This run uses the ASAP7 PDK with modified .lib files. The gates' delay, capacitance and power values were changed, so the results differ from those of the original ASAP7. The other PDK files (.lef, .gds, wire RC) are unchanged.

--- src/rtl/lut_builder.sv ---
// lut_builder: builds the 16 subset-sum LUT entries of a signed activation group, one entry per cycle.
// Optional LUT_DBUF_EN: build into a shadow bank while the output bank stays held.
module lut_builder #(
  parameter int unsigned ACT_W = 8,
  parameter int unsigned LUT_W = 16
) (
  input  logic             clk_i,
  input  logic             rst_n_i,
  input  logic             act_valid_i,
  output logic             act_ready_o,
  input  logic [ACT_W-1:0] act_0_i,
  input  logic [ACT_W-1:0] act_1_i,
  input  logic [ACT_W-1:0] act_2_i,
  input  logic [ACT_W-1:0] act_3_i,
  output logic [LUT_W-1:0] lut_0_o,
  output logic [LUT_W-1:0] lut_1_o,
  output logic [LUT_W-1:0] lut_2_o,
  output logic [LUT_W-1:0] lut_3_o,
  output logic [LUT_W-1:0] lut_4_o,
  output logic [LUT_W-1:0] lut_5_o,
  output logic [LUT_W-1:0] lut_6_o,
  output logic [LUT_W-1:0] lut_7_o,
  output logic [LUT_W-1:0] lut_8_o,
  output logic [LUT_W-1:0] lut_9_o,
  output logic [LUT_W-1:0] lut_10_o,
  output logic [LUT_W-1:0] lut_11_o,
  output logic [LUT_W-1:0] lut_12_o,
  output logic [LUT_W-1:0] lut_13_o,
  output logic [LUT_W-1:0] lut_14_o,
  output logic [LUT_W-1:0] lut_15_o,
  output logic             lut_valid_o,
  input  logic             lut_ready_i,
  output logic             busy_o
);

  localparam int unsigned N_ACT = 4;
  localparam int unsigned N_ENT = 16;
  localparam int unsigned CNT_W = 4;
  localparam int unsigned EXT_W = LUT_W - ACT_W;
  localparam logic [CNT_W-1:0] CNT_FIRST = CNT_W'(1);
  localparam logic [CNT_W-1:0] CNT_LAST  = CNT_W'(N_ENT - 1);

  typedef enum logic [1:0] {
    S_IDLE  = 2'd0,
    S_BUILD = 2'd1,
    S_DONE  = 2'd2,
    S_WAIT  = 2'd3
  } state_e;

  state_e           state_q, state_d;
  logic [CNT_W-1:0] cnt_q, cnt_d;
  logic [ACT_W-1:0] act_q [N_ACT];
  logic [ACT_W-1:0] act_d [N_ACT];
  logic [LUT_W-1:0] lut_q [N_ENT];
  logic [LUT_W-1:0] lut_d [N_ENT];
  logic             lut_valid_q, lut_valid_d;
  logic             act_ready_q, act_ready_d;
  logic             busy_q, busy_d;

  logic             accept_c;
  logic [CNT_W-1:0] src_idx_c;
  logic [1:0]       bit_idx_c;
  logic [ACT_W-1:0] act_sel_c;
  logic [LUT_W-1:0] base_c;
  logic [LUT_W-1:0] sum_c;

`ifdef LUT_DBUF_EN
  logic [LUT_W-1:0] sh_q [N_ENT];
  logic [LUT_W-1:0] sh_d [N_ENT];
  logic             out_free_c;
`endif

  assign accept_c  = act_valid_i & act_ready_q;
  assign src_idx_c = cnt_q & (cnt_q - CNT_W'(1));

  // Index of the lowest set bit of cnt selects the activation added to entry[k & (k-1)]
  always_comb begin
    bit_idx_c = 2'd3;
    if (cnt_q[0]) begin
      bit_idx_c = 2'd0;
    end else if (cnt_q[1]) begin
      bit_idx_c = 2'd1;
    end else if (cnt_q[2]) begin
      bit_idx_c = 2'd2;
    end
  end

  assign act_sel_c = act_q[bit_idx_c];
`ifdef LUT_DBUF_EN
  assign base_c = sh_q[src_idx_c];
`else
  assign base_c = lut_q[src_idx_c];
`endif
  assign sum_c = base_c + {{EXT_W{act_sel_c[ACT_W-1]}}, act_sel_c};

`ifdef LUT_DBUF_EN
  assign out_free_c = ~lut_valid_q | lut_ready_i;

  // Engine FSM with shadow bank; the output bank loads on build completion or on release
  always_comb begin
    state_d     = state_q;
    cnt_d       = cnt_q;
    act_d       = act_q;
    lut_d       = lut_q;
    sh_d        = sh_q;
    lut_valid_d = lut_valid_q & ~lut_ready_i;
    case (state_q)
      S_IDLE: begin
        if (accept_c) begin
          state_d  = S_BUILD;
          cnt_d    = CNT_FIRST;
          act_d[0] = act_0_i;
          act_d[1] = act_1_i;
          act_d[2] = act_2_i;
          act_d[3] = act_3_i;
          sh_d[0]  = '0;
        end
      end
      S_BUILD: begin
        sh_d[cnt_q] = sum_c;
        cnt_d       = cnt_q + CNT_W'(1);
        if (cnt_q == CNT_LAST) begin
          cnt_d = '0;
          if (out_free_c) begin
            lut_d          = sh_q;
            lut_d[N_ENT-1] = sum_c;
            lut_valid_d    = 1'b1;
            state_d        = S_IDLE;
          end else begin
            state_d = S_WAIT;
          end
        end
      end
      S_WAIT: begin
        if (lut_ready_i) begin
          lut_d       = sh_q;
          lut_valid_d = 1'b1;
          state_d     = S_IDLE;
        end
      end
      default: state_d = S_IDLE;
    endcase
    act_ready_d = (state_d == S_IDLE);
    busy_d      = (state_d == S_BUILD) || (state_d == S_WAIT);
  end
`else
  // Engine FSM building directly into the output registers
  always_comb begin
    state_d = state_q;
    cnt_d   = cnt_q;
    act_d   = act_q;
    lut_d   = lut_q;
    case (state_q)
      S_IDLE: begin
        if (accept_c) begin
          state_d  = S_BUILD;
          cnt_d    = CNT_FIRST;
          act_d[0] = act_0_i;
          act_d[1] = act_1_i;
          act_d[2] = act_2_i;
          act_d[3] = act_3_i;
          lut_d[0] = '0;
        end
      end
      S_BUILD: begin
        lut_d[cnt_q] = sum_c;
        cnt_d        = cnt_q + CNT_W'(1);
        if (cnt_q == CNT_LAST) begin
          cnt_d   = '0;
          state_d = S_DONE;
        end
      end
      S_DONE: begin
        if (lut_valid_q && lut_ready_i) begin
          state_d = S_IDLE;
        end
      end
      default: state_d = S_IDLE;
    endcase
    lut_valid_d = (state_d == S_DONE);
    act_ready_d = (state_d == S_IDLE);
    busy_d      = (state_d == S_BUILD);
  end
`endif

  always_ff @(posedge clk_i or negedge rst_n_i) begin
    if (!rst_n_i) begin
      state_q     <= S_IDLE;
      cnt_q       <= '0;
      lut_valid_q <= 1'b0;
      act_ready_q <= 1'b0;
      busy_q      <= 1'b0;
      for (int unsigned i = 0; i < N_ACT; i++) begin
        act_q[i] <= '0;
      end
      for (int unsigned i = 0; i < N_ENT; i++) begin
        lut_q[i] <= '0;
`ifdef LUT_DBUF_EN
        sh_q[i]  <= '0;
`endif
      end
    end else begin
      state_q     <= state_d;
      cnt_q       <= cnt_d;
      lut_valid_q <= lut_valid_d;
      act_ready_q <= act_ready_d;
      busy_q      <= busy_d;
      act_q       <= act_d;
      lut_q       <= lut_d;
`ifdef LUT_DBUF_EN
      sh_q        <= sh_d;
`endif
    end
  end

  assign act_ready_o = act_ready_q;
  assign lut_valid_o = lut_valid_q;
  assign busy_o      = busy_q;

  assign lut_0_o  = lut_q[0];
  assign lut_1_o  = lut_q[1];
  assign lut_2_o  = lut_q[2];
  assign lut_3_o  = lut_q[3];
  assign lut_4_o  = lut_q[4];
  assign lut_5_o  = lut_q[5];
  assign lut_6_o  = lut_q[6];
  assign lut_7_o  = lut_q[7];
  assign lut_8_o  = lut_q[8];
  assign lut_9_o  = lut_q[9];
  assign lut_10_o = lut_q[10];
  assign lut_11_o = lut_q[11];
  assign lut_12_o = lut_q[12];
  assign lut_13_o = lut_q[13];
  assign lut_14_o = lut_q[14];
  assign lut_15_o = lut_q[15];

endmodule

--- config.mk ---
export PLATFORM = asap7
export DESIGN_NAME = lut_builder
export DESIGN_NICKNAME = d
export VERILOG_FILES = /design/src/rtl/lut_builder.sv
export SDC_FILE = /design/constraint.sdc
export NUM_CORES = 1
export LEC_CHECK = 0
export BUFFER_PORTS_ARGS = -buffer_cell BUFx2_ASAP7_75t_R
export CORE_ASPECT_RATIO = 2
export CORE_UTILIZATION = 40
export CORNER = WC
export DETAILED_ROUTE_END_ITERATION = 16
export PLACE_DENSITY = 0.68
export SLEW_MARGIN = 0
export SYNTH_ARGS = -nofsm -noshare
export SYNTH_HDL_FRONTEND = slang
export SYNTH_SLANG_ARGS = --single-unit
export WC_NLDM_LIB_FILES = /design/modified/asap7sc7p5t_AO_RVT_SS_nldm_211120.lib /design/modified/asap7sc7p5t_INVBUF_RVT_SS_nldm_220122.lib /design/modified/asap7sc7p5t_OA_RVT_SS_nldm_211120.lib /design/modified/asap7sc7p5t_SIMPLE_RVT_SS_nldm_211120.lib /design/modified/asap7sc7p5t_SEQ_RVT_SS_nldm_220123.lib
--- constraint.sdc ---
# times in ps, capacitances in fF
create_clock -name clk_i -period 2420 [get_ports clk_i]
set_input_delay 121 -clock clk_i [delete_from_list [all_inputs] [get_ports clk_i]]
set_output_delay 121 -clock clk_i [all_outputs]
set_load 3 [all_outputs]
--- asap7_excerpts/config.mk ---
# Some lines of asap7/config.mk
# A value set with ?= is a default, which the design's own settings replace.
export DONT_USE_CELLS          = *x1p*_ASAP7* *xp*_ASAP7*
export DONT_USE_CELLS          += SDF* ICG*
export PLACE_DENSITY ?= 0.60
export MIN_ROUTING_LAYER       ?= M2
export MIN_CLK_ROUTING_LAYER   ?= M4
export MAX_ROUTING_LAYER       ?= M7
--- asap7_excerpts/tech.lef ---
# Some lines of asap7/lef/asap7_tech_1x_201209.lef
LAYER M1
  TYPE ROUTING ;
  DIRECTION VERTICAL ;
  PITCH 0.036 ;
  WIDTH 0.018 ;
END M1
LAYER M2
  TYPE ROUTING ;
  DIRECTION HORIZONTAL ;
  WIDTH 0.018 ;
  PITCH 0.045 0.036 ;
END M2
LAYER M3
  TYPE ROUTING ;
  DIRECTION VERTICAL ;
  PITCH 0.036 ;
  WIDTH 0.018 ;
END M3
LAYER M4
  TYPE ROUTING ;
  DIRECTION HORIZONTAL ;
  PITCH 0.048 ;
  WIDTH 0.024 ;
END M4
LAYER M5
  TYPE ROUTING ;
  DIRECTION VERTICAL ;
  PITCH 0.048 ;
  WIDTH 0.024 ;
END M5
LAYER M6
  TYPE ROUTING ;
  DIRECTION HORIZONTAL ;
  PITCH 0.064 ;
  WIDTH 0.032 ;
END M6
LAYER M7
  TYPE ROUTING ;
  DIRECTION VERTICAL ;
  PITCH 0.064 ;
  WIDTH 0.032 ;
  TYPE ROUTING ;
  DIRECTION VERTICAL ;
END M7
# Some lines of asap7/lef/asap7sc7p5t_28_R_1x_220121a.lef
SITE asap7sc7p5t
  CLASS CORE ;
  SIZE 0.054 BY 0.270 ;
END asap7sc7p5t
--- asap7_excerpts/setRC.tcl ---
# Some lines of asap7/setRC.tcl
# Resistance in kohm and capacitance in fF, per um of wire. Final timing uses extracted values instead.
set_layer_rc -layer M2 -resistance 4.62311E-02 -capacitance 1.84542E-01
set_layer_rc -layer M3 -resistance 3.63251E-02 -capacitance 1.53955E-01
set_layer_rc -layer M4 -resistance 2.03083E-02 -capacitance 1.89434E-01
set_layer_rc -layer M5 -resistance 1.93005E-02 -capacitance 1.71593E-01
set_layer_rc -layer M6 -resistance 1.18619E-02 -capacitance 1.76146E-01
set_layer_rc -layer M7 -resistance 1.25311E-02 -capacitance 1.47030E-01
set_wire_rc -signal -resistance 3.23151E-02 -capacitance 1.73323E-01
set_wire_rc -clock -resistance 5.13971E-02 -capacitance 1.44549E-01
--- asap7_excerpts/modified/cells.lib ---
/* Modified .lib (not the original ASAP7 values) */
/* An excerpt, not the whole library; the values are the modified ones that the flow read. It holds,
   for a selection of cell families, the type with the most instances after synthesis of the first
   run. It also covers part of the worst setup path after synthesis of the first run. Delay tables
   are given for some arcs of that path, cut to the rows and columns near its slews and loads. Where
   several tables fit an arc's edges, the slowest sets its delay; tables that set no delay on this
   path are left out. Further tables are examples, with their first few index points only. All files
   have the units and conditions of the first. Other cells, attributes and tables are omitted. */
/* /design/modified/asap7sc7p5t_AO_RVT_SS_nldm_211120.lib (modified) */
library (asap7sc7p5t_AO_RVT_SS_nldm_211120) {
  delay_model : table_lookup;
  capacitive_load_unit (1,ff);
  leakage_power_unit : "1pW";
  time_unit : "1ps";
  voltage_unit : "1V";
  nom_voltage : 0.63;
  lu_table_template (delay_template_7x7_x1) {
    variable_1 : input_net_transition;
    variable_2 : total_output_net_capacitance;
  }
  cell (AO21x1_ASAP7_75t_R) {
    area : 0.08748;
    leakage_power () {
      value : 2457.18;
    }
    pin (Y) {
      direction : output;
      function : "(A1 * A2) + (B)";
      timing () {
        related_pin : "A2";
        timing_sense : positive_unate;
        timing_type : combinational;
        cell_fall (delay_template_7x7_x1) {
          index_1 ("10, 20, 40");
          index_2 ("0.72, 1.44, 2.88");
          values ( \
            "31.9003, 36.807, 45.2445", \
            "34.9905, 39.8856, 48.3451", \
            "41.1439, 45.9742, 54.4556" \
          );
        }
      }
    }
    pin (A1) {
      direction : input;
      capacitance : 0.344719;
    }
    pin (A2) {
      direction : input;
      capacitance : 0.353929;
    }
    pin (B) {
      direction : input;
      capacitance : 0.354524;
    }
  }
}
/* /design/modified/asap7sc7p5t_INVBUF_RVT_SS_nldm_220122.lib (modified) */
library (asap7sc7p5t_INVBUF_RVT_SS_nldm_211120) {
  lu_table_template (delay_template_7x7_x1) {
    variable_1 : input_net_transition;
    variable_2 : total_output_net_capacitance;
  }
  power_lut_template (power_template_7x7_x1) {
    variable_1 : input_transition_time;
    variable_2 : total_output_net_capacitance;
  }
  cell (BUFx2_ASAP7_75t_R) {
    area : 0.0729;
    leakage_power () {
      value : 4111.26;
    }
    pin (Y) {
      direction : output;
      function : "A";
      internal_power () {
        related_pin : "A";
        rise_power (power_template_7x7_x1) {
          index_1 ("5, 10, 20");
          index_2 ("1.44, 2.88, 5.76");
          values ( \
            "0.164321, 0.171805, 0.177662", \
            "0.162049, 0.169283, 0.175202", \
            "0.157051, 0.163181, 0.16943" \
          );
        }
      }
    }
    pin (A) {
      direction : input;
      capacitance : 0.46598;
    }
  }
  cell (BUFx6f_ASAP7_75t_R) {
    area : 0.1458;
    pin (Y) {
      direction : output;
      function : "A";
      timing () {
        related_pin : "A";
        timing_sense : positive_unate;
        timing_type : combinational;
        cell_fall (delay_template_7x7_x1) {
          index_1 ("20, 40, 80");
          index_2 ("2.88, 5.76, 11.52, 23.04");
          values ( \
            "38.8911, 43.4599, 51.0814, 64.575", \
            "48.1799, 52.7799, 60.3615, 73.8068", \
            "61.8579, 66.8038, 74.8378, 88.5932" \
          );
        }
      }
    }
    pin (A) {
      direction : input;
      capacitance : 1.0297;
    }
  }
  cell (INVx1_ASAP7_75t_R) {
    area : 0.04374;
    leakage_power () {
      value : 1343.6;
    }
    pin (Y) {
      direction : output;
      function : "!A";
      timing () {
        related_pin : "A";
        timing_sense : negative_unate;
        timing_type : combinational;
        cell_rise (delay_template_7x7_x1) {
          index_1 ("5, 10, 20");
          index_2 ("0.72, 1.44, 2.88");
          values ( \
            "16.5932, 24.4209, 39.8774", \
            "19.5482, 27.4299, 42.9041", \
            "25.4007, 33.4481, 48.9571" \
          );
        }
      }
    }
    pin (A) {
      direction : input;
      capacitance : 0.439862;
    }
  }
}
/* /design/modified/asap7sc7p5t_OA_RVT_SS_nldm_211120.lib (modified) */
library (asap7sc7p5t_OA_RVT_SS_nldm_211120) {
  lu_table_template (delay_template_7x7_x1) {
    variable_1 : input_net_transition;
    variable_2 : total_output_net_capacitance;
  }
  power_lut_template (power_template_7x7_x1) {
    variable_1 : input_transition_time;
    variable_2 : total_output_net_capacitance;
  }
  cell (OA21x2_ASAP7_75t_R) {
    area : 0.10206;
    leakage_power () {
      value : 3918.22;
    }
    pin (Y) {
      direction : output;
      function : "(A1 * B) + (A2 * B)";
      internal_power () {
        related_pin : "B";
        when : "(!A1 * A2)";
        rise_power (power_template_7x7_x1) {
          index_1 ("5, 10, 20");
          index_2 ("1.44, 2.88, 5.76");
          values ( \
            "0.167938, 0.175315, 0.182189", \
            "0.165588, 0.172706, 0.179697", \
            "0.161619, 0.168065, 0.175047" \
          );
        }
      }
    }
    pin (A1) {
      direction : input;
      capacitance : 0.410404;
    }
    pin (A2) {
      direction : input;
      capacitance : 0.434339;
    }
    pin (B) {
      direction : input;
      capacitance : 0.425286;
    }
  }
  cell (OA22x2_ASAP7_75t_R) {
    area : 0.1458;
    pin (Y) {
      direction : output;
      function : "(A1 * B1) + (A1 * B2) + (A2 * B1) + (A2 * B2)";
      timing () {
        related_pin : "B1";
        timing_sense : positive_unate;
        timing_type : combinational;
        when : "(A1 * !A2 * !B2)";
        cell_fall (delay_template_7x7_x1) {
          index_1 ("10, 20, 40");
          index_2 ("1.44, 2.88");
          values ( \
            "57.5965, 65.5365", \
            "61.129, 69.0638", \
            "68.1323, 76.0575" \
          );
        }
      }
    }
    pin (A1) {
      direction : input;
      capacitance : 0.404407;
    }
    pin (A2) {
      direction : input;
      capacitance : 0.434927;
    }
    pin (B1) {
      direction : input;
      capacitance : 0.3686;
    }
    pin (B2) {
      direction : input;
      capacitance : 0.410672;
    }
  }
}
/* /design/modified/asap7sc7p5t_SIMPLE_RVT_SS_nldm_211120.lib (modified) */
library (asap7sc7p5t_SIMPLE_RVT_SS_nldm_211120) {
  lu_table_template (delay_template_7x7_x1) {
    variable_1 : input_net_transition;
    variable_2 : total_output_net_capacitance;
  }
  cell (AND2x2_ASAP7_75t_R) {
    area : 0.08748;
    pin (Y) {
      direction : output;
      function : "(A * B)";
      timing () {
        related_pin : "B";
        timing_sense : positive_unate;
        timing_type : combinational;
        cell_rise (delay_template_7x7_x1) {
          index_1 ("20, 40, 80, 160");
          index_2 ("1.44, 2.88");
          values ( \
            "44.3642, 52.014", \
            "52.8586, 60.4772", \
            "65.2976, 73.1411", \
            "82.3989, 90.5594" \
          );
        }
      }
    }
    pin (A) {
      direction : input;
      capacitance : 0.322197;
    }
    pin (B) {
      direction : input;
      capacitance : 0.353079;
    }
  }
  cell (AND3x1_ASAP7_75t_R) {
    area : 0.08748;
    leakage_power () {
      value : 3905.2;
    }
    pin (Y) {
      direction : output;
      function : "(A * B * C)";
    }
    pin (A) {
      direction : input;
      capacitance : 0.395041;
    }
    pin (B) {
      direction : input;
      capacitance : 0.368016;
    }
    pin (C) {
      direction : input;
      capacitance : 0.367447;
    }
  }
  cell (MAJx2_ASAP7_75t_R) {
    area : 0.13122;
    leakage_power () {
      value : 4224.32;
    }
    pin (Y) {
      direction : output;
      function : "(A * B) + (A * C) + (B * C)";
      timing () {
        related_pin : "A";
        timing_sense : positive_unate;
        timing_type : combinational;
        when : "(B * !C)";
        cell_fall (delay_template_7x7_x1) {
          index_1 ("20, 40, 80, 160");
          index_2 ("1.44, 2.88, 5.76");
          values ( \
            "48.4486, 54.5536, 64.4878", \
            "55.41, 61.426, 71.3551", \
            "67.5966, 73.845, 83.9363", \
            "84.2331, 90.8387, 101.248" \
          );
        }
      }
    }
    pin (A) {
      direction : input;
      capacitance : 0.51141;
    }
    pin (B) {
      direction : input;
      capacitance : 0.962532;
    }
    pin (C) {
      direction : input;
      capacitance : 0.812011;
    }
  }
  cell (NAND2x1_ASAP7_75t_R) {
    area : 0.08748;
    leakage_power () {
      value : 2202.98;
    }
    pin (Y) {
      direction : output;
      function : "(!A) + (!B)";
      timing () {
        related_pin : "A";
        timing_sense : negative_unate;
        timing_type : combinational;
        cell_rise (delay_template_7x7_x1) {
          index_1 ("10, 20, 40, 80");
          index_2 ("0.72, 1.44, 2.88");
          values ( \
            "17.9272, 23.0931, 33.1626", \
            "21.7448, 26.8793, 36.9491", \
            "28.9406, 34.8209, 45.0656", \
            "39.0755, 47.1013, 60.2659" \
          );
        }
      }
    }
    pin (A) {
      direction : input;
      capacitance : 0.619682;
    }
    pin (B) {
      direction : input;
      capacitance : 0.619377;
    }
  }
  cell (NOR2x1_ASAP7_75t_R) {
    area : 0.08748;
    leakage_power () {
      value : 2028.8;
    }
    pin (Y) {
      direction : output;
      function : "(!A * !B)";
      timing () {
        related_pin : "A";
        timing_sense : negative_unate;
        timing_type : combinational;
        cell_rise (delay_template_7x7_x1) {
          index_1 ("5, 10, 20");
          index_2 ("0.72, 1.44, 2.88");
          values ( \
            "21.4748, 28.636, 42.802", \
            "23.9883, 31.2026, 45.4268", \
            "28.3394, 35.6076, 49.9183" \
          );
        }
      }
    }
    pin (A) {
      direction : input;
      capacitance : 0.883793;
    }
    pin (B) {
      direction : input;
      capacitance : 0.898315;
    }
  }
  cell (OR3x1_ASAP7_75t_R) {
    area : 0.08748;
    leakage_power () {
      value : 2487.6;
    }
    pin (Y) {
      direction : output;
      function : "(A) + (B) + (C)";
    }
    pin (A) {
      direction : input;
      capacitance : 0.565654;
    }
    pin (B) {
      direction : input;
      capacitance : 0.52623;
    }
    pin (C) {
      direction : input;
      capacitance : 0.526767;
    }
  }
  cell (OR4x1_ASAP7_75t_R) {
    area : 0.10206;
    pin (Y) {
      direction : output;
      function : "(A) + (B) + (C) + (D)";
      timing () {
        related_pin : "B";
        timing_sense : positive_unate;
        timing_type : combinational;
        cell_fall (delay_template_7x7_x1) {
          index_1 ("20, 40");
          index_2 ("0.72, 1.44, 2.88");
          values ( \
            "57.9335, 64.4474, 74.8387", \
            "62.0537, 68.5552, 78.9713" \
          );
        }
      }
    }
    pin (A) {
      direction : input;
      capacitance : 0.570608;
    }
    pin (B) {
      direction : input;
      capacitance : 0.525176;
    }
    pin (C) {
      direction : input;
      capacitance : 0.521029;
    }
    pin (D) {
      direction : input;
      capacitance : 0.540694;
    }
  }
  cell (TIEHIx1_ASAP7_75t_R) {
    area : 0.04374;
    leakage_power () {
      value : 2.79873;
    }
    pin (H) {
      direction : output;
      function : "1";
    }
  }
  cell (XNOR2x2_ASAP7_75t_R) {
    area : 0.16038;
    leakage_power () {
      value : 5805.53;
    }
    pin (Y) {
      direction : output;
      function : "(A * B) + (!A * !B)";
      timing () {
        related_pin : "A";
        timing_sense : positive_unate;
        timing_type : combinational;
        when : "B";
        cell_rise (delay_template_7x7_x1) {
          index_1 ("5, 10, 20");
          index_2 ("1.44, 2.88, 5.76");
          values ( \
            "48.6611, 57.6415, 73.1581", \
            "50.6806, 59.6642, 75.1823", \
            "54.6608, 63.6279, 79.1509" \
          );
        }
      }
    }
    pin (A) {
      direction : input;
      capacitance : 0.604468;
    }
    pin (B) {
      direction : input;
      capacitance : 0.57539;
    }
  }
}
/* /design/modified/asap7sc7p5t_SEQ_RVT_SS_nldm_220123.lib (modified) */
library (asap7sc7p5t_SEQ_RVT_SS_nldm_220123) {
  lu_table_template (delay_template_7x7) {
    variable_1 : input_net_transition;
    variable_2 : total_output_net_capacitance;
  }
  power_lut_template (passive_power_template_7x1) {
    variable_1 : input_transition_time;
  }
  cell (DFFASRHQNx1_ASAP7_75t_R) {
    area : 0.37908;
    leakage_power () {
      value : 9330.23;
    }
    pin (QN) {
      direction : output;
      function : "IQN";
      timing () {
        related_pin : "CLK";
        timing_sense : non_unate;
        timing_type : rising_edge;
        cell_fall (delay_template_7x7) {
          index_1 ("5, 10, 20");
          index_2 ("1.44, 2.88, 5.76");
          values ( \
            "110.329, 127.79, 153.066", \
            "112.608, 130.072, 155.332", \
            "117.133, 134.603, 159.873" \
          );
        }
      }
    }
    pin (CLK) {
      direction : input;
      capacitance : 0.290768;
      internal_power () {
        when : "(!D * !RESETN * !SETN * !QN)";
        rise_power (passive_power_template_7x1) {
          index_1 ("5, 10");
          values ( \
            "0.154956, 0.153808" \
          );
        }
      }
    }
    pin (D) {
      direction : input;
      capacitance : 0.353633;
    }
    pin (RESETN) {
      direction : input;
      capacitance : 0.471697;
    }
    pin (SETN) {
      direction : input;
      capacitance : 0.687695;
    }
    ff (IQN,IQNN) {
      clear : "!SETN";
      clocked_on : "CLK";
      next_state : "!D";
      preset : "!RESETN";
    }
  }
}
(results with the modified .lib)
Cells and area after synthesis of the first run, for the excerpt's cell types

Instances and area:

| cell                          | number | area of all instances (um^2) |
|---|---|---|
| BUFx2                         | 376    | 27.410 |
| DFFASRHQNx1                   | 295    | 111.829 |
| INVx1                         | 269    | 11.766 |
| NAND2x1                       | 215    | 18.808 |
| OA21x2                        | 201    | 20.514 |
| AO21x1                        | 173    | 15.134 |
| OR3x1                         | 91     | 7.961 |
| AND3x1                        | 81     | 7.086 |
| AND2x2                        | 78     | 6.823 |
| NOR2x1                        | 58     | 5.074 |
| OR4x1                         | 30     | 3.062 |
| OA22x2                        | 16     | 2.333 |
| XNOR2x2                       | 15     | 2.406 |
| BUFx6f                        | 8      | 1.166 |
| MAJx2                         | 3      | 0.394 |
| TIEHIx1                       | 1      | 0.044 |
| types not in the excerpt (29) | 245    | 32.863 |
| all cells                     | 2155   | 274.673 |

Slew, load and delay along the worst setup path after synthesis of the first run

OpenSTA, ideal clock, no wires.

Path type: flip-flop to flip-flop
Clock arrival at the launching flip-flop: 0.0 ps

Arc by arc:

| cell        | arc       | transitions  | slew at the input (ps) | fanout | load (fF) | cell delay (ps) |
|---|---|---|---|---|---|---|
| DFFASRHQNx1 | CLK to QN | rise to fall | 0.0                    | 3      | 3.30      | 129.2 |
| BUFx6f      | A to Y    | fall to fall | 78.8                   | 10     | 7.62      | 69.0 |
| BUFx6f      | A to Y    | fall to fall | 30.7                   | 10     | 5.46      | 48.0 |
| BUFx2       | A to Y    | fall to fall | 22.8                   | 10     | 5.10      | 60.3 |
| OA211x2     | A2 to Y   | fall to fall | 43.7                   | 1      | 0.53      | 78.3 |
| OR4x1       | B to Y    | fall to fall | 27.9                   | 1      | 0.65      | 59.0 |
| AOI22x1     | A1 to Y   | fall to rise | 22.3                   | 4      | 1.68      | 30.6 |
| AND2x2      | B to Y    | rise to rise | 44.0                   | 1      | 1.28      | 53.3 |
| FAx1        | CI to CON | rise to fall | 25.0                   | 2      | 1.08      | 33.4 |
| MAJx2       | A to Y    | fall to fall | 52.1                   | 1      | 0.35      | 54.5 |
| AO21x1      | A2 to Y   | fall to fall | 16.1                   | 3      | 1.38      | 38.3 |
| OA22x2      | B1 to Y   | fall to fall | 23.3                   | 4      | 1.78      | 64.1 |
| OA21x2      | A2 to Y   | fall to fall | 28.9                   | 3      | 1.94      | 63.2 |
| BUFx3       | A to Y    | fall to fall | 28.8                   | 10     | 5.59      | 56.5 |
| BUFx4f      | A to Y    | fall to fall | 35.2                   | 10     | 5.98      | 56.2 |
| NAND2x1     | A to Y    | fall to rise | 30.4                   | 1      | 0.39      | 23.0 |
| AND3x1      | A to Y    | rise to rise | 22.4                   | 1      | 0.47      | 47.3 |
| BUFx2       | A to Y    | rise to rise | 22.8                   | 1      | 0.35      | 36.3 |

Arrival: 1000.4 ps
Required time: 2378.2 ps
Setup slack: 1377.9 ps

(results with the modified .lib)
==> results.py, run 1 <==
metrics = {
    "die": {
        "dieArea_um2": 802,
        "row_count": 136,
        "ios": 295,
        "start_util": 0.405,
        "dieWidth_um": 20.5,
        "fp.dieH_um": 39.1,
        "core_area_um2": 678,
    },
    "worst_setup_path": {
        "worstPathRequired_ps": 2546,
        "cp-startpoint": "cnt_q[1]",
        "crit_slowest_cell": "OA21x2",
        "worstSetupPathType": "reg -> reg",
        "worstSetupStartpointType": "flip-flop",
        "worstPathArrival_ps": 1629,
        "end_kind": "flip-flop",
        "worst-path-max-fanout": 46,
        "r2r_start": "cnt_q[1]",
        "cpPeakStageDelay_ps": 154,
        "path_cells": "BUFx3 > BUFx3 > NAND2x2 > OA21x2 > OA22x2 > AOI22x1 > AND2x2 > FAx1 > MAJx2 > AO21x1 > OA22x2 > OA21x2 > XNOR2x1 > BUFx3 > OA21x2",
    },
    "synth": {
        "yosysTopAreaCellShare": 0.407,
        "synth.distinct_cells": 45,
        "syn_avg_cell_area_um2": 0.127,
        "async_flop_share": 1.00,
        "yosys.area.top_type": "DFFASRHQNx1",
        "ys_seq_area_frac": 0.407,
        "yosysWarnings": 1,
        "syn_area_um2": 275,
        "ys_top_cells_by_area": "DFFASRHQNx1 (41%), BUFx2 (10%), OA21x2 (7.5%)",
        "synth_seq_cells": 295,
        "syn_inst": 2155,
        "synth-main-ff-cell": "DFFASRHQNx1",
    },
    "cells_and_area": {
        "final_cell_mix": "BUFx2 (329), DFFASRHQNx1 (295), TIEHIx1 (295), INVx1 (270), NAND2x1 (215)",
        "final_layout_size_suffix_gt1_frac": 0.331,
        "final_common_cell": "BUFx2",
        "fill_cells": 3453,
        "top_register": "act_q",
        "area_growth_pct": 7.87,
        "nets": 2433,
        "largest_register_ff_count": 32,
        "n_antenna_cell": 0,
    },
    "route": {
        "wl_m3_um": 4030,
        "m2Wirelength_um": 2560,
        "ant_nets": 0,
        "wirelength_um": 7840,
        "firstDrtPassIters": 4,
        "dr.first_iter.drc_count": 446,
        "routed-via-count": 20000,
        "routed_via_density": 7.47,
        "wl_m4_um": 945,
        "post_drt_wl_per_cell_um": 2.93,
        "route.detailed.drc": 0,
    },
    "timing": {
        "layout_min_cycle_time_ps": 1504,
        "clock_skew_ps": 16.1,
        "fmax_ghz": 0.665,
        "setup_violations": 0,
        "fin_setup_tns_ps": 0,
        "timing.max_slew.rel_slack": 0.160,
        "maxSlewViolCount": 0,
        "hold_viol_final": 0,
        "tightest_slew_ps": 269,
        "timing.final.crit_share": 0.621,
        "rsz0062_at_grt": "no",
    },
    "global_routing": {
        "grt_pass1_vias": 17700,
        "grt_pass1_wl_um": 11200,
        "grt_max_degree": 83,
        "grt-ovfl-total": 0,
        "track_usage": 0.113,
    },
    "cts": {
        "cts_tree": "done",
        "cts_setup_buffers": 0,
        "clock_sinks": 295,
        "cts_resized": 0,
        "cts_made_buffers": 16,
        "clk_latency_ps": 173,
        "h-tree-depth": 1,
        "root_buffer": "BUFx8",
        "cts.path.max_buffers": 3,
        "clkTransAtPathRegs_ps": 30,
    },
    "worst_hold_path": {
        "hp-class": "in -> reg",
        "min_from": "lut_ready_i",
    },
    "place": {
        "dpl.hpwl_um": 5760,
        "routabilityCongestion": 0.623,
        "port_buffers": 294,
    },
    "outcome": {
        "status": "complete, no violations",
    },
    "flow_run": {
        "drv_cap": 0,
    },
}
[per-stage QoR]
step	std cells	hold slack [ps]	cell area [um2]	util	worst slack, ps
finish	2678	15.4	296	0.437	916
global route	2678	5.35	296	0.437	896
CTS	2678	6.83	296	0.437	958
detailed placement	2614	124	287	0.423	972
global placement	2614	124	287	0.423	994
floorplan	2449	86.3	288	-	1378
[metal layers]
metal  global-route usage  part of all wire
M7                      0                 0
M6                      0                 0
M5                 0.0294             0.038
M4                 0.0340              0.12
M3                  0.248              0.51
M2                  0.240              0.33
[path summary, 6_finish.rpt]
check	slack [ps]	cells after the start	endpoint
min in group asynchronous	17	3	lut_12_o[12]
max reg2reg	916	15	lut_10_o[10]
min reg2reg	125	2	lut_13_o[4]
max	916	15	lut_10_o[10]
max in group asynchronous	2052	5	act_q[10]
min	15	4	lut_valid_o
[cells by family after synthesis]
family / Yosys count / synth area share
AO/OA/AOI/OAI: 522 / 0.212
other: 1 / 0.000159
adder cells (fa/ha/maj): 4 / 0.00218
XOR/XNOR: 34 / 0.0204
buffers and inverters: 705 / 0.164
AND/OR/NAND/NOR: 594 / 0.194
flip-flops: 295 / 0.407
[critical path: cells and delay by family (launching register included)]
| kind | cells | cell delay [ps] |
|---|---|---|
| compound gates | 7 | 573 |
| xor+xnor | 1 | 108 |
| fa+ha+maj | 2 | 104 |
| buf+inv | 3 | 317 |
| flops | 1 | 132 |
| simple gates | 2 | 173 |
[Yosys cell counts, types with 2 or more instances]
cell type	number
OA211x2	29
OR3x1	91
AOI22x1	7
AO211x2	8
AO32x1	13
AND4x1	9
INVx3	3
AO21x1	173
OR5x1	5
AOI221x1	12
XNOR2x1	11
NAND2x1	215
OA21x2	201
BUFx2	376
NOR2x1	58
AO22x1	8
OA22x2	16
XNOR2x2	15
AND3x1	81
NAND2x2	2
BUFx4f	4
AOI211x1	3
OAI21x1	12
BUFx3	44
OA222x2	13
BUFx6f	8
OA31x2	14
DFFASRHQNx1	295
OR4x1	30
AND2x2	78
OR2x2	16
AND5x1	6
INVx1	269
AOI21x1	5
MAJx2	3
XOR2x2	8
AO221x1	6
[cell type report]
| type | count | area (um2) | area share |
|---|---|---|---|
| timing repair buffer | 362 | 27.3 | 0.0920 |
| multi-input combinational | 1154 | 118 | 0.397 |
| clock buffer | 17 | 5.02 | 0.0169 |
| inverter | 272 | 12.0 | 0.0406 |
| sequential | 295 | 112 | 0.377 |
| tap | 272 | 7.93 | 0.0268 |
| tie | 295 | 12.9 | 0.0436 |
| clock inverter | 11 | 1.65 | 0.00556 |
[repair_timing]
action,in CTS,in global routing
hold buffers,36,0
endpoints found under the setup margin,0,0
hold endpoints to repair,102,0
Power of run 1 is not shown: default switching activity piles up to over one toggle a cycle in this logic, so the estimate is an artifact.
==> run 2: changes to the inputs <==
Clock period 2420 ps to 1530 ps, I/O delays scaled along.
(results with the modified .lib)
==> results.py, run 2 (synthesis results as in run 1) <==
metrics = {
    "route": {
        "post_drt_wl_per_cell_um": 2.89,
        "wirelength_um": 7860,
        "route.detailed.drc": 0,
        "dr.first_iter.drc_count": 502,
        "ant_nets": 0,
        "routed_via_density": 7.45,
        "m2Wirelength_um": 2570,
        "wl_m4_um": 941,
        "wl_m3_um": 3930,
        "firstDrtPassIters": 4,
        "routed-via-count": 20300,
    },
    "worst_setup_path": {
        "worstSetupStartpointType": "flip-flop",
        "r2r_slack_ps": 174,
        "rr_worst_depth": 14,
        "timing.rr.end": "lut_12_o[10]",
        "end_kind": "flip-flop",
        "r2r_start": "cnt_q[1]",
        "worstSetupPathType": "reg -> reg",
        "worst-path-max-fanout": 35,
        "worstPathRequired_ps": 1656,
        "worstPathArrival_ps": 1482,
    },
    "cts": {
        "clk_latency_ps": 174,
        "clkTransAtPathRegs_ps": 34,
        "clock_sinks": 295,
        "h-tree-depth": 1,
        "root_buffer": "BUFx8",
        "cts_tree": "done",
        "cts.path.max_buffers": 3,
        "cts_made_buffers": 16,
    },
    "timing": {
        "setup_slack_ps": 174,
        "fin_setup_tns_ps": 0,
        "layout_min_cycle_time_ps": 1356,
        "timing.max_slew.rel_slack": 0.160,
        "setup_violations": 0,
        "fmax_ghz": 0.737,
        "maxSlewViolCount": 0,
        "hold-worst-slack_ps": 10.5,
        "tightest_slew_ps": 269,
        "timing.final.crit_share": 0.886,
        "rsz0062_at_grt": "no",
        "clock_skew_ps": 17.7,
        "hold_viol_final": 0,
    },
    "cells_and_area": {
        "area_growth_pct": 9.37,
        "final_layout_size_suffix_gt1_frac": 0.344,
        "largest_register_ff_count": 32,
        "nets": 2478,
        "fill_cells": 3409,
        "n_antenna_cell": 0,
        "final_common_cell": "BUFx2",
        "final_cell_mix": "BUFx2 (371), DFFASRHQNx1 (295), TIEHIx1 (295), INVx1 (268), NAND2x1 (215)",
        "fin_cells": 2723,
        "multi_input_area_um2": 118,
        "top_register": "act_q",
        "area.sequential_um2": 112,
    },
    "worst_hold_path": {
        "hp-class": "in -> reg",
        "min_from": "act_0_i[6]",
        "min_path_cells": 4,
        "worstHoldEndpoint": "act_q[30]",
    },
    "place": {
        "routabilityCongestion": 0.614,
        "placed_cells": 2616,
        "place_ws_ps": 222,
        "dpl.hpwl_um": 5850,
        "port_buffers": 294,
    },
    "global_routing": {
        "grt_pass1_wl_um": 11300,
        "track_usage": 0.114,
        "grt-ovfl-total": 0,
        "grt_max_degree": 74,
        "grt_pass1_vias": 18200,
    },
    "die": {
        "ios": 295,
        "row_count": 136,
        "fp.dieH_um": 39.1,
        "start_util": 0.405,
        "dieWidth_um": 20.5,
        "dieArea_um2": 802,
        "core_area_um2": 678,
    },
    "flow_run": {
        "drv_cap": 0,
    },
    "outcome": {
        "status": "complete, no violations",
    },
}
==> run 2: cell types whose count changed in the layout (fill, tap and decap cells not counted), sizes merged <==
cell,delta
INV,-3
BUF,+46
CKINVDC,+2
==> run 2: per-layer routing <==
metal	part of all wire	global-route usage	vias to the layer above
M2	0.33	0.241	11300
M4	0.12	0.0334	226
M7	0	0	-
M3	0.50	0.239	1709
M6	0	0	0
M5	0.054	0.0414	0
M1	-	-	7024
==> run 2: final cells by class <==
class,count,share of cell area
clock buffers,18,0.0171
clock inverters,10,0.00728
inverters,272,0.0401
multi-input cells,1154,0.392
flip-flops and latches,295,0.372
well taps,272,0.0264
tie cells,295,0.0430
repair buffers,407,0.102
==> run 2: worst max path at each step <==
stage / from / to / slack (ps)
2_1_floorplan: cnt_q[0] / lut_3_o[14] / 488
3_3_place_gp: cnt_q[1] / lut_6_o[10] / 248
3_5_place_dp: cnt_q[1] / lut_12_o[10] / 222
4_1_cts: cnt_q[1] / lut_14_o[10] / 204
5_1_grt: cnt_q[1] / lut_12_o[10] / 154
6_report: cnt_q[1] / lut_12_o[10] / 174
==> run 2: what timing repair did <==
action	4_1_cts	5_1_grt
endpoints found under the setup margin	0	0
hold buffers	71	8
endpoints found under the hold margin	110	8
setup buffers	0	0
==> run 2: critical path, cell delays in order, from the launching register on <==
cell,delay (ps)
DFFASRHQNx1,141
BUFx3,115
NAND2x2,99
OA21x2,122
OA22x2,82
AOI22x1,28
AND2x2,55
FAx1,47
MAJx2,58
AO21x1,39
OA22x2,62
OA21x2,152
XNOR2x1,109
BUFx3,97
OA21x2,78
==> run 2: metrics by stage <==
| stage | area, um2 | util |
|---|---|---|
| 2_1_floorplan | 288 | - |
| 3_3_place_gp | 287 | 0.424 |
| 3_5_place_dp | 287 | 0.424 |
| 4_1_cts | 300 | 0.442 |
| 5_1_grt | 300 | 0.443 |
| 6_report | 300 | 0.443 |
Power of run 2 is left out for the same reason.
==> run 3: changes to the inputs <==
Settings changed: CTS_BUF_LIST set to BUFx4_ASAP7_75t_R.
(results with the modified .lib)
==> results.py, run 3 (synthesis results as in run 1) <==
metrics = {
    "timing": {
        "clock_skew_ps": 18.0,
        "tightest_slew_ps": 271,
        "setup_violations": 0,
        "timing.final.crit_share": 0.880,
        "timing.max_slew.rel_slack": 0.154,
        "fin_setup_tns_ps": 0,
        "layout_min_cycle_time_ps": 1347,
        "maxSlewViolCount": 0,
        "rsz0062_at_grt": "no",
        "fmax_ghz": 0.743,
        "hold_viol_final": 0,
    },
    "cts": {
        "cts_tree": "done",
        "clkTransAtPathRegs_ps": 39,
        "clk_latency_ps": 208,
        "cts_hold_buf": 106,
        "cts_setup_buffers": 0,
        "clock_sinks": 295,
        "cts.path.max_buffers": 3,
        "h-tree-depth": 2,
        "root_buffer": "BUFx4",
        "cts_made_buffers": 44,
    },
    "cells_and_area": {
        "top_register": "act_q",
        "final_common_cell": "BUFx2",
        "largest_register_ff_count": 32,
        "area_growth_pct": 10.8,
        "final_cell_mix": "BUFx2 (424), DFFASRHQNx1 (295), TIEHIx1 (295), INVx1 (282), NAND2x1 (215)",
        "n_antenna_cell": 0,
        "nets": 2559,
        "final_layout_size_suffix_gt1_frac": 0.366,
        "fill_cells": 3440,
    },
    "global_routing": {
        "grt_pass1_wl_um": 11500,
        "track_usage": 0.116,
        "grt_max_degree": 74,
        "grt-ovfl-total": 0,
        "grt_pass1_vias": 18800,
    },
    "worst_setup_path": {
        "r2r_slack_ps": 183,
        "timing.rr.end": "lut_14_o[10]",
        "worstSetupStartpointType": "flip-flop",
        "worstPathArrival_ps": 1507,
        "cp-startpoint": "cnt_q[1]",
        "worst-path-max-fanout": 35,
        "end_kind": "flip-flop",
        "worstPathRequired_ps": 1690,
        "worstSetupPathType": "reg -> reg",
        "worstSetupEndpoint": "lut_14_o[10]",
        "r2r_start": "cnt_q[1]",
        "rr_worst_depth": 14,
    },
    "route": {
        "route.detailed.drc": 0,
        "m2Wirelength_um": 2570,
        "dr.first_iter.drc_count": 554,
        "post_drt_wl_per_cell_um": 2.82,
        "routed_via_density": 7.32,
        "wirelength_um": 7970,
        "wl_m4_um": 953,
        "wl_m3_um": 3960,
        "routed-via-count": 20700,
        "firstDrtPassIters": 4,
        "ant_nets": 0,
    },
    "worst_hold_path": {
        "min_from": "act_2_i[0]",
        "min_path_cells": 5,
        "hp-class": "in -> reg",
    },
    "die": {
        "row_count": 136,
        "start_util": 0.405,
        "ios": 295,
        "dieWidth_um": 20.5,
        "dieArea_um2": 802,
        "fp.dieH_um": 39.1,
        "core_area_um2": 678,
    },
    "place": {
        "routabilityCongestion": 0.614,
        "dpl.hpwl_um": 5850,
        "port_buffers": 294,
    },
    "outcome": {
        "status": "complete, no violations",
    },
    "flow_run": {
        "drv_cap": 0,
    },
}
[run 3: cell types whose count changed in the layout (fill, tap and decap cells not counted), moves of 3 or more]
cell,change
INVx6,-3
BUFx2,+53
BUFx8,-3
INVx2,+5
BUFx4,+60
INVx1,+14
BUFx16f,-14
[run 3: worst min path at each step]
stage                             to  slack, ps
after floorplan             act_q[0]         42
after global routing        act_q[8]       -0.4
after global placement    lut_1_o[5]        112
after detailed placement  lut_3_o[5]        114
after CTS                  act_q[23]        0.7
final                       act_q[8]         18
[run 3: area by class of cell]
cell class	instances	area, um2	area share
tie cells	295	12.9	0.0424
multi-input cells	1154	118	0.387
clock buffers	60	6.12	0.0201
repair buffers	460	34.6	0.114
well taps	272	7.93	0.0261
flip-flops and latches	295	112	0.368
clock inverters	22	1.14	0.00374
inverters	272	12.0	0.0396
[run 3: worst max-delay path, stage by stage, from the launching register on]
cell         delay, ps
DFFASRHQNx1        143
BUFx3              115
NAND2x2             99
OA21x2             120
OA22x2              82
AOI22x1             28
AND2x2              55
FAx1                47
MAJx2               59
AO21x1              39
OA22x2              62
OA21x2             151
XNOR2x1            108
BUFx3               95
OA21x2              75
[run 3: per-stage QoR]
| step | instances | setup slack, ps | utilization | hold WS (ps) | instance area [um2] |
|---|---|---|---|---|---|
| 5_1_grt | 2830 | 158 | 0.449 | -0.361 | 304 |
| 6_report | 2830 | 183 | 0.449 | 18.2 | 304 |
| 4_1_cts | 2804 | 210 | 0.446 | 0.679 | 302 |
| 3_3_place_gp | 2616 | 248 | 0.424 | 112 | 287 |
| 3_5_place_dp | 2616 | 222 | 0.424 | 114 | 287 |
| 2_1_floorplan | 2449 | 488 | - | 41.8 | 288 |
[run 3: layer usage]
metal | global-route usage | vias up | share of wire
M1 | - | 7212 | -
M6 | 0 | 0 | 0.00025
M4 | 0.0362 | 249 | 0.12
M7 | 0 | - | 0
M3 | 0.241 | 1706 | 0.50
M2 | 0.242 | 11500 | 0.32
M5 | 0.0480 | 2 | 0.061
Power of run 3 is left out for the same reason.
